--- config.mk ---
export PLATFORM = asap7
export DESIGN_NAME = z80_mem_cycle_gen_flat
export DESIGN_NICKNAME = d
export VERILOG_FILES = /design/src/rtl/z80_bus_pkg.sv /design/src/rtl/z80_mem_cycle_gen_if.sv /design/src/rtl/z80_wait_ctr.sv /design/src/rtl/z80_mem_cycle_gen.sv /design/src/flat_wrapper.sv
export SDC_FILE = /design/constraint.sdc
export NUM_CORES = 1
export LEC_CHECK = 0
export BUFFER_PORTS_ARGS = -buffer_cell BUFx3_ASAP7_75t_R
export CORE_AREA = 1 1 8.2 10.1
export CORNER = BC
export CTS_BUF_LIST = BUFx2_ASAP7_75t_R BUFx4_ASAP7_75t_R BUFx8_ASAP7_75t_R
export DETAILED_ROUTE_END_ITERATION = 7
export DIE_AREA = 0 0 9.2 11.1
export PLACE_DENSITY = 0.74
export RECOVER_POWER = 50
export SYNTH_ARGS = -nofsm -noshare
export SYNTH_HDL_FRONTEND = slang
export SYNTH_HIERARCHICAL = 1
export SYNTH_MINIMUM_KEEP_SIZE = 0
export SYNTH_SLANG_ARGS = --single-unit
--- constraint.sdc ---
# times in ps, capacitances in fF
create_clock -name clk -period 160 [get_ports clk]
set_clock_uncertainty 15 [all_clocks]
set_input_delay 16 -clock clk [delete_from_list [all_inputs] [get_ports clk]]
set_output_delay 16 -clock clk [all_outputs]
set_load 5 [all_outputs]
--- src/rtl/z80_bus_pkg.sv ---
// Shared definitions for the Z80 memory machine-cycle generator: state codes,
// cycle-type constants and default bus widths.
package z80_bus_pkg;

    localparam int unsigned DEF_AW = 16;
    localparam int unsigned DEF_DW = 8;

    // State register width and the wait counter width (FIXED_WAITS is 0..3)
    localparam int unsigned SW  = 3;
    localparam int unsigned WCW = 2;

    localparam logic [SW-1:0] ST_IDLE = 3'd0;
    localparam logic [SW-1:0] ST_T1   = 3'd1;
    localparam logic [SW-1:0] ST_T2   = 3'd2;
    localparam logic [SW-1:0] ST_TW   = 3'd3;
    localparam logic [SW-1:0] ST_T3   = 3'd4;

    localparam logic CYC_RD = 1'b0;
    localparam logic CYC_WR = 1'b1;

endpackage

--- src/rtl/z80_mem_cycle_gen_if.sv ---
// Requester handshake plus VG8020 memory-bus signals of the Z80 cycle generator.
// master = the cycle generator, slave = requester and memory side.
interface z80_mem_cycle_gen_if
    import z80_bus_pkg::*;
#(
    parameter int unsigned AW = DEF_AW,
    parameter int unsigned DW = DEF_DW
);
    logic          req;
    logic          we;
    logic [AW-1:0] addr;
    logic [DW-1:0] wdata;
    logic          ready;
    logic          done;
    logic [DW-1:0] rdata;

    logic [AW-1:0] a;
    logic [DW-1:0] d_out;
    logic          d_oe;
    logic [DW-1:0] d_in;
    logic          nmreq;
    logic          nrd;
    logic          nwr;
    logic          nwait;

    modport master (
        input  req, we, addr, wdata, d_in, nwait,
        output ready, done, rdata, a, d_out, d_oe, nmreq, nrd, nwr
    );

    modport slave (
        output req, we, addr, wdata, d_in, nwait,
        input  ready, done, rdata, a, d_out, d_oe, nmreq, nrd, nwr
    );
endinterface

--- src/rtl/z80_wait_ctr.sv ---
// Wait-state qualifier: fixed-wait down-counter plus optional nwait stretch.
// Z80_MEM_CYCLE_NWAIT_EN enables the nwait input.
module z80_wait_ctr
    import z80_bus_pkg::*;
#(
    parameter int unsigned FIXED_WAITS = 0
) (
    input  logic clk,
    input  logic rst,
    input  logic load,
    input  logic step,
    input  logic nwait,
    output logic stay_c
);
`ifdef Z80_MEM_CYCLE_NWAIT_EN
    localparam logic NWAIT_EN = 1'b1;
`else
    localparam logic NWAIT_EN = 1'b0;
`endif

    logic [WCW-1:0] cnt;

    // Loaded while in T1 so the count is ready on entry to T2
    always_ff @(posedge clk) begin
        if (rst) begin
            cnt <= '0;
        end else if (load) begin
            cnt <= WCW'(FIXED_WAITS);
        end else if (step && (cnt != '0)) begin
            cnt <= cnt - WCW'(1);
        end
    end

    // Fixed waits take priority; nwait is only considered once they run out
    assign stay_c = (cnt != '0) | (NWAIT_EN & ~nwait);

endmodule

--- src/rtl/z80_mem_cycle_gen.sv ---
// Z80 memory read/write machine-cycle initiator (T1, T2, TW*, T3), one T-state per clk.
// Optional nwait stretching under Z80_MEM_CYCLE_NWAIT_EN.
module z80_mem_cycle_gen
    import z80_bus_pkg::*;
#(
    parameter int unsigned FIXED_WAITS = 0,
    parameter int unsigned AW          = DEF_AW,
    parameter int unsigned DW          = DEF_DW
) (
    input  logic                clk,
    input  logic                rst,
    z80_mem_cycle_gen_if.master bus
);
    logic [SW-1:0] state;
    logic [SW-1:0] state_nx;

    logic          lat_we;
    logic [AW-1:0] lat_addr;
    logic [DW-1:0] lat_wdata;

    logic          cur_we;
    logic [AW-1:0] cur_addr;
    logic [DW-1:0] cur_wdata;

    logic          ready_nx;
    logic          done_nx;
    logic          d_oe_nx;
    logic          nmreq_nx;
    logic          nrd_nx;
    logic          nwr_nx;
    logic [AW-1:0] a_nx;
    logic [DW-1:0] d_out_nx;
    logic [DW-1:0] rdata_nx;

    logic          stay_c;

    z80_wait_ctr #(
        .FIXED_WAITS (FIXED_WAITS)
    ) u_wait_ctr (
        .clk    (clk),
        .rst    (rst),
        .load   (state == ST_T1),
        .step   ((state == ST_T2) || (state == ST_TW)),
        .nwait  (bus.nwait),
        .stay_c (stay_c)
    );

    // Next state plus next-cycle bus outputs, so every strobe is registered
    always_comb begin
        state_nx  = state;
        cur_we    = lat_we;
        cur_addr  = lat_addr;
        cur_wdata = lat_wdata;
        ready_nx  = 1'b0;
        done_nx   = 1'b0;
        d_oe_nx   = 1'b0;
        nmreq_nx  = 1'b1;
        nrd_nx    = 1'b1;
        nwr_nx    = 1'b1;
        a_nx      = bus.a;
        d_out_nx  = bus.d_out;
        rdata_nx  = bus.rdata;

        if (state == ST_IDLE) begin
            cur_we    = bus.we;
            cur_addr  = bus.addr;
            cur_wdata = bus.wdata;
        end

        case (state)
            ST_IDLE: if (bus.req) state_nx = ST_T1;
            ST_T1:   state_nx = ST_T2;
            ST_T2,
            ST_TW:   state_nx = stay_c ? ST_TW : ST_T3;
            ST_T3:   state_nx = ST_IDLE;
            default: state_nx = ST_IDLE;
        endcase

        case (state_nx)
            ST_T1: begin
                a_nx     = cur_addr;
                nmreq_nx = 1'b0;
                if (cur_we == CYC_WR) begin
                    d_out_nx = cur_wdata;
                    d_oe_nx  = 1'b1;
                end else begin
                    nrd_nx = 1'b0;
                end
            end
            ST_T2, ST_TW, ST_T3: begin
                nmreq_nx = 1'b0;
                if (cur_we == CYC_WR) begin
                    nwr_nx  = 1'b0;
                    d_oe_nx = 1'b1;
                end else begin
                    nrd_nx = 1'b0;
                end
            end
            default: begin
                ready_nx = 1'b1;
                if (state == ST_T3) begin
                    done_nx = 1'b1;
                    if (lat_we == CYC_RD) rdata_nx = bus.d_in;
                end
            end
        endcase
    end

    always_ff @(posedge clk) begin
        if (rst) begin
            state      <= ST_IDLE;
            lat_we     <= CYC_RD;
            lat_addr   <= '0;
            lat_wdata  <= '0;
            bus.ready  <= 1'b1;
            bus.done   <= 1'b0;
            bus.d_oe   <= 1'b0;
            bus.nmreq  <= 1'b1;
            bus.nrd    <= 1'b1;
            bus.nwr    <= 1'b1;
            bus.a      <= '0;
            bus.d_out  <= '0;
            bus.rdata  <= '0;
        end else begin
            state      <= state_nx;
            bus.ready  <= ready_nx;
            bus.done   <= done_nx;
            bus.d_oe   <= d_oe_nx;
            bus.nmreq  <= nmreq_nx;
            bus.nrd    <= nrd_nx;
            bus.nwr    <= nwr_nx;
            bus.a      <= a_nx;
            bus.d_out  <= d_out_nx;
            bus.rdata  <= rdata_nx;
            if ((state == ST_IDLE) && bus.req) begin
                lat_we    <= bus.we;
                lat_addr  <= bus.addr;
                lat_wdata <= bus.wdata;
            end
        end
    end

endmodule

--- src/flat_wrapper.sv ---
// flat-port wrapper written by rule: the top's interface ports become plain ports
module z80_mem_cycle_gen_flat import z80_bus_pkg::*;
#(
    parameter int unsigned FIXED_WAITS = 0,
    parameter int unsigned AW          = DEF_AW,
    parameter int unsigned DW          = DEF_DW
)
  (clk, rst, bus_req, bus_we, bus_addr, bus_wdata, bus_d_in, bus_nwait, bus_ready, bus_done, bus_rdata, bus_a, bus_d_out, bus_d_oe, bus_nmreq, bus_nrd, bus_nwr);
  z80_mem_cycle_gen_if #(.AW(AW), .DW(DW)) bus_i ();
  input  logic clk;
  input  logic rst;
  input wire logic [$bits(bus_i.req)-1:0] bus_req;
  input wire logic [$bits(bus_i.we)-1:0] bus_we;
  input wire logic [$bits(bus_i.addr)-1:0] bus_addr;
  input wire logic [$bits(bus_i.wdata)-1:0] bus_wdata;
  input wire logic [$bits(bus_i.d_in)-1:0] bus_d_in;
  input wire logic [$bits(bus_i.nwait)-1:0] bus_nwait;
  output wire logic [$bits(bus_i.ready)-1:0] bus_ready;
  output wire logic [$bits(bus_i.done)-1:0] bus_done;
  output wire logic [$bits(bus_i.rdata)-1:0] bus_rdata;
  output wire logic [$bits(bus_i.a)-1:0] bus_a;
  output wire logic [$bits(bus_i.d_out)-1:0] bus_d_out;
  output wire logic [$bits(bus_i.d_oe)-1:0] bus_d_oe;
  output wire logic [$bits(bus_i.nmreq)-1:0] bus_nmreq;
  output wire logic [$bits(bus_i.nrd)-1:0] bus_nrd;
  output wire logic [$bits(bus_i.nwr)-1:0] bus_nwr;
  assign bus_i.req = bus_req;
  assign bus_i.we = bus_we;
  assign bus_i.addr = bus_addr;
  assign bus_i.wdata = bus_wdata;
  assign bus_i.d_in = bus_d_in;
  assign bus_i.nwait = bus_nwait;
  assign bus_ready = bus_i.ready;
  assign bus_done = bus_i.done;
  assign bus_rdata = bus_i.rdata;
  assign bus_a = bus_i.a;
  assign bus_d_out = bus_i.d_out;
  assign bus_d_oe = bus_i.d_oe;
  assign bus_nmreq = bus_i.nmreq;
  assign bus_nrd = bus_i.nrd;
  assign bus_nwr = bus_i.nwr;
  z80_mem_cycle_gen #(.FIXED_WAITS(FIXED_WAITS), .AW(AW), .DW(DW)) u_core (.clk(clk), .rst(rst), .bus(bus_i));
endmodule
==> flow_summary.json, run 1 <==
{
  "nNetsFinal": 392,
  "synth_top_cell_area_share_pct": 45.0,
  "num_vias": 2256,
  "r2r_slack_ps": 5,
  "status": "complete, no violations",
  "finalSetupViolations": 0,
  "ir_drop_uv": 4180,
  "startpoint": "u_core/state[2]$_SDFF_PP0_",
  "io_pins": 75,
  "synthFlopType": "DFFHQNx1",
  "cts_tree": "built",
  "report.final.hold_viol_count": 0,
  "cp_common_cell": "BUFx3",
  "hold_end": "u_core/bus.d_out[1]$_SDFFE_PP0P_",
  "gp_congestion": 0.537,
  "dp_hpwl_microns": 387,
  "grt_overflow": 0,
  "relSlewSlack_pct": 85.6,
  "dr_wl_m4_microns": 54,
  "p_sw_mw": 0.255,
  "crit_chain": "BUFx3 -> BUFx3 -> OR4x1 -> OA211x2",
  "portBuffers": 73,
  "rows": 33,
  "syn_area_sq_um": 27.8,
  "clock_path_buffers": 2,
  "slowest_delay_ps": 45,
  "critPathMaxFanout": 9,
  "p_sw_share_pct": 29.6,
  "ys_ff_latch": 43,
  "grt_pass1_wl_microns": 978,
  "syn_area_per_cell_sq_um": 0.127,
  "r2r_start": "u_core/state[2]$_SDFF_PP0_",
  "hp-start": "bus_we",
  "critPathKind": "flop to flop",
  "ant_nets": 0,
  "die_h_microns": 11.1,
  "flow.area_growth_from_synthesis_pct": 45.6,
  "final.min_clock_period_ps": 155,
  "finalWorstSetupSlack_ps": 4.64,
  "hold_path_class": "primary input to flop",
  "synth_cell_types": 22,
  "cts_buffers": 5,
  "coreArea_sq_um": 63.5,
  "fmax_mhz": 6440,
  "pwr-share-clk_pct": 19.7,
  "end_kind": "flop",
  "layout_commonest_cell": "BUFx2",
  "intPower_mw": 0.606,
  "synthArstFlopShare_pct": 0,
  "grt_max_degree": 22,
  "pwr-share-comb_pct": 28.2,
  "p_seq_share_pct": 52.1,
  "drive_gt1_share_pct": 54.2,
  "netlist_instances": 220,
  "leakage_nw": 24.7,
  "post-route-period-util_pct": 97.1,
  "avgViaCountPerCell": 5.37,
  "startpoint_type": "flop",
  "rsz0062_at_grt": "false",
  "power.density_nw_per_um2": 21200,
  "first_pass_iters": 4,
  "tightest_slew_ps": 46.1,
  "drc": 0,
  "initial_core_util_pct": 43.8,
  "timing.rr.end": "u_core/bus.rdata[6]$_SDFFE_PP0P_",
  "dp_slack_ps": -3.16,
  "cap_violations": 0,
  "yosysSeqAreaShare_pct": 45.0,
  "clk_pin_slew_ps": 26,
  "final_cell_mix": "BUFx2 (86), BUFx3 (62), INVx1 (61)",
  "worstSkewPairLatency_ps": 38,
  "synth_nets": 257,
  "die_area_sq_um": 102,
  "worst_ep_arrival_time_ps": 179,
  "n_fill_cell": 354,
  "cp.required_ps": 183,
  "crit_slowest_cell": "DFFHQNx1",
  "hold_depth": 4,
  "synthTopCellsByArea": "DFFHQNx1 (45%), INVx1 (9.6%), AOI211x1 (9.4%)",
  "cts-root-buf": "BUFx2",
  "synth_warnings": 34,
  "wirelength_microns": 575,
  "n_antenna_cell": 0,
  "cts_sinks": 43,
  "wl_per_cell_microns": 1.37,
  "wl_m3_microns": 274,
  "slew_viol_final": 0,
  "finalSetupTns_ps": 0,
  "grt_pass1_vias": 2369,
  "drt_iter0_markers": 34,
  "gr-usage-all-layers_pct": 7.24,
  "yosysTopAreaCell": "DFFHQNx1",
  "r2r_cells": 4,
  "drt-m2-wl_microns": 210,
  "h-tree-depth": 2,
  "die_width_microns": 9.20
}
==> flip-flops by register name, summed over array words and instances (netlist names) <==
name	flops
u_core/bus.rdata	8
u_core/bus.nrd	1
u_core/bus.done	1
u_core/bus.nwr	1
u_core/bus.d_out	8
u_core/state	3
u_core/bus.d_oe	1
u_core/u_wait_ctr/cnt	2
u_core/bus.nmreq	1
u_core/lat_we	1
u_core/bus.a	16
==> area by class of cell <==
cell class	instances	area, sq um	area share [%]
Tap cell	66	1.92	4.75
Sequential cell	43	12.5	30.9
Timing Repair Buffer	146	11.8	29.2
Multi-Input combinational cell	96	11.0	27.2
Clock buffer	6	0.437	1.08
Inverter	63	2.78	6.87
==> worst max path at each step <==
stage                                       endpoint  slack [ps]  cells after the start
global placement          u_core/bus.d_oe$_SDFF_PP0_          -3                      4
floorplan           u_core/bus.d_out[7]$_SDFFE_PP0P_         0.3                      5
detailed placement        u_core/bus.d_oe$_SDFF_PP0_          -3                      4
global route        u_core/bus.rdata[0]$_SDFFE_PP0P_           1                      4
CTS                    u_core/bus.a[13]$_SDFFE_PP0P_           4                      4
finish              u_core/bus.rdata[6]$_SDFFE_PP0P_           5                      4
==> logic make-up after synthesis <==
family,after synthesis,synth area share (%)
AOI/OAI and AO/OA,40,18.8
DFF,43,45.0
buffers and inverters,81,16.4
and+or+nand+nor,56,19.7
==> Yosys cell counts, drive strengths merged (2+ instances only) <==
library cell  number
AND2              19
AND3               6
AND5               8
AO21              10
AOI21              2
AOI211            15
BUF               18
DFFHQN            43
INV               63
NAND2              7
NOR2               3
OA21               2
OA211             11
OR4               10
==> what timing repair did <==
| item | 4_1_cts | 5_1_grt |
|---|---|---|
| endpoints found under the hold margin | 37 | 0 |
| resized for setup | 3 | 2 |
| setup buffers | 0 | 1 |
| endpoints found under the setup margin | 26 | 13 |
| hold buffers | 60 | 0 |
==> metrics by stage <==
stage,utilization [%],instance area [sq um],hold WS (ps),std cells,power (mW)
2_1_floorplan,-,27.9,10.0,220,0.609
3_3_place_gp,56.1,35.6,21.0,353,0.674
3_5_place_dp,56.1,35.6,21.4,353,0.675
4_1_cts,63.8,40.5,2.80,419,0.866
5_1_grt,63.8,40.5,3.31,420,0.888
6_report,63.8,40.5,3.97,420,0.861
==> per-layer routing <==
layer | track usage (%) | up-vias | part of all wire [%]
M1 | - | 966 | -
M2 | 14.0 | 1122 | 37
M3 | 15.1 | 122 | 48
M4 | 3.32 | 46 | 9.4
M5 | 2.95 | 0 | 6.3
M6 | 0 | 0 | 0
M7 | 0 | - | 0
==> worst max-delay path: cells and delay by family, from the launching register on <==
kind | cells | cell delay [ps]
AOI/OAI and AO/OA | 1 | 26
buffers and inverters | 2 | 41
DFF | 1 | 45
and+or+nand+nor | 1 | 27
==> power by group through the flow <==
stage	clock network, mW	logic, mW	registers (mW)
global route	0.185	0.253	0.450
detailed placement	0	0.210	0.464
CTS	0.173	0.245	0.448
finish	0.170	0.243	0.448
global placement	0	0.210	0.464
floorplan	0	0.145	0.464
(Power assumes the default switching activity.)
==> run 2: changes to the inputs <==
--- a/config.mk
+++ b/config.mk
@@ -6,15 +6,13 @@
 export NUM_CORES = 1
 export LEC_CHECK = 0
 export BUFFER_PORTS_ARGS = -buffer_cell BUFx3_ASAP7_75t_R
-export CORE_AREA = 1 1 8.2 10.1
+export CORE_AREA = 1 1 8 9.9
 export CORNER = BC
-export CTS_BUF_LIST = BUFx2_ASAP7_75t_R BUFx4_ASAP7_75t_R BUFx8_ASAP7_75t_R
+export CTS_BUF_LIST = BUFx2_ASAP7_75t_R
 export DETAILED_ROUTE_END_ITERATION = 7
-export DIE_AREA = 0 0 9.2 11.1
-export PLACE_DENSITY = 0.74
+export DIE_AREA = 0 0 9 10.9
+export PLACE_DENSITY = 0.75
 export RECOVER_POWER = 50
 export SYNTH_ARGS = -nofsm -noshare
 export SYNTH_HDL_FRONTEND = slang
-export SYNTH_HIERARCHICAL = 1
-export SYNTH_MINIMUM_KEEP_SIZE = 0
 export SYNTH_SLANG_ARGS = --single-unit
==> flow_summary.json, run 2 <==
{
  "yosysSeqAreaShare_pct": 47.3,
  "die_h_microns": 10.9,
  "cts_tree": "built",
  "initial_core_util_pct": 44.0,
  "critPathKind": "flop to flop",
  "layout.cells.non_filler": 417,
  "drive_gt1_share_pct": 55.5,
  "drc": 0,
  "synth.most_common_cell": "INVx1",
  "clk_pin_slew_ps": 30,
  "tightest_slew_ps": 51.9,
  "coreArea_sq_um": 60.2,
  "flow.area_growth_from_synthesis_pct": 50.2,
  "final_area_sq_um": 39.8,
  "leakage_nw": 23.3,
  "drt_iter0_markers": 40,
  "die_area_sq_um": 98.1,
  "final_cell_mix": "BUFx2 (99), INVx1 (61), BUFx3 (59)",
  "post-route-period-util_pct": 97.3,
  "finalSetupViolations": 0,
  "yosys-top-cells-count": "INVx1 (61), DFFHQNx1 (43), AND2x2 (18)",
  "cp.required_ps": 180,
  "worstSkewPairLatency_ps": 40,
  "syn_area_per_cell_sq_um": 0.129,
  "relSlewSlack_pct": 83.8,
  "dp_hpwl_microns": 376,
  "avgViaCountPerCell": 5.26,
  "regMostFlops": "u_core.bus.a",
  "totalPowerFinal_mw": 0.931,
  "first_pass_iters": 5,
  "h-tree-depth": 2,
  "report.final.hold_viol_count": 0,
  "cts-root-buf": "BUFx2",
  "postCtsSetupBuffers": 0,
  "synth_warnings": 1,
  "cap_violations": 0,
  "wl_per_cell_microns": 1.38,
  "cts_sinks": 43,
  "final.min_clock_period_ps": 156,
  "gp_congestion": 0.539,
  "n_fill_cell": 287,
  "rows": 32,
  "grt_pass1_vias": 2232,
  "cts_buffers": 5,
  "syn_area_sq_um": 26.5,
  "io_pins": 75,
  "slew_viol_final": 0,
  "synth_nets": 243,
  "portBuffers": 73,
  "yosysTopAreaCell": "DFFHQNx1",
  "grt_overflow": 0,
  "num_vias": 2195,
  "synthTopCellsByArea": "DFFHQNx1 (47%), INVx1 (10%), AOI211x1 (9.2%)",
  "n_antenna_cell": 0,
  "rsz0062_at_grt": "false",
  "netlist_instances": 206,
  "nNetsFinal": 389,
  "startpoint_type": "flop",
  "critPathMaxFanout": 14,
  "place_area_sq_um": 34.3,
  "grt_pass1_wl_microns": 972,
  "status": "complete, no violations",
  "top_regs": "u_core.bus.a (16), u_core.bus.d_out (8), u_core.bus.rdata (8)",
  "fmax_mhz": 6420,
  "wirelength_microns": 576,
  "synth_top_cell_area_share_pct": 47.3,
  "power.density_nw_per_um2": 23400,
  "gr-usage-all-layers_pct": 7.71,
  "ys_ff_latch": 43,
  "synthArstFlopShare_pct": 0,
  "worst_ep_arrival_time_ps": 175,
  "hold_path_class": "primary input to flop",
  "synthFlopType": "DFFHQNx1",
  "die_width_microns": 9,
  "largest_reg_flops": 16,
  "grt_max_degree": 21,
  "synth_cell_types": 21,
  "clock_path_buffers": 2,
  "ir_drop_uv": 5500,
  "place_inst": 337,
  "ant_nets": 0,
  "layout_commonest_cell": "BUFx2",
  "end_kind": "flop"
}
## run 2: worst max-delay path: stages, from the launching register on
cell and delay [ps]:
DFFHQNx1 45, BUFx3 24, AND2x2 30, AO32x1 22, BUFx2 13
## run 2: final cells by class
type	instances	area, sq um	area share (%)
repair buffers	157	12.6	31.6
flip-flops and latches	43	12.5	31.5
multi-input cells	84	9.61	24.1
inverters	61	2.67	6.70
well taps	64	1.87	4.69
clock buffers	5	0.365	0.915
clock inverters	3	0.175	0.439
## run 2: worst paths after layout
| path | from | endpoint | slack, ps | depth (start not counted) |
|---|---|---|---|---|
| max reg2reg | u_core.state[2]$_SDFF_PP0_ | u_core.bus.d_out[0]$_SDFFE_PP0P_ | 4 | 4 |
| min | rst | u_core.u_wait_ctr.cnt[0]$_SDFFE_PP0P_ | 4 | 4 |
| min reg2reg | u_core.bus.a[14]$_SDFFE_PP0P_ | u_core.bus.a[14]$_SDFFE_PP0P_ | 23 | 1 |
| max | u_core.state[2]$_SDFF_PP0_ | u_core.bus.d_out[0]$_SDFFE_PP0P_ | 4 | 4 |
## run 2: kinds of logic after synthesis
logic type / after synthesis / synth area share, %
buf+inv: 79 / 16.5
compound gates: 44 / 21.9
flops: 43 / 47.3
simple gates: 40 / 14.2
## run 2: what timing repair did
action	CTS	global route
gates resized for setup	0	1
setup endpoints to repair	0	1
endpoints found under the hold margin	39	0
hold buffers	72	0
## run 2: power by group
group / switching, mW / leakage (nW) / internal (mW)
Sequential: 0.0173 / 6.91 / 0.447
Clock: 0.132 / 0.315 / 0.0489
Combinational: 0.143 / 16.1 / 0.142
Total: 0.293 / 23.3 / 0.638
## run 2: metrics by stage
stage	setup WS (ps)	hold slack (ps)	utilization (%)	TNS, ps
after global placement	3.21	11.1	57.0	0
after floorplan	-4.17	-3.03	-	-46.9
final	4.28	4.34	66.2	0
after detailed placement	2.33	11.3	57.0	0
after global routing	0.521	5.00	66.2	0
after CTS	3.36	3.07	66.7	0
## run 2: metal layers
layer | wire length, microns | GRT usage [%]
M7 | 0 | 0
M5 | 30 | 3.10
M6 | 0 | 0
M3 | 298 | 16.2
M4 | 52 | 3.28
M2 | 194 | 14.9
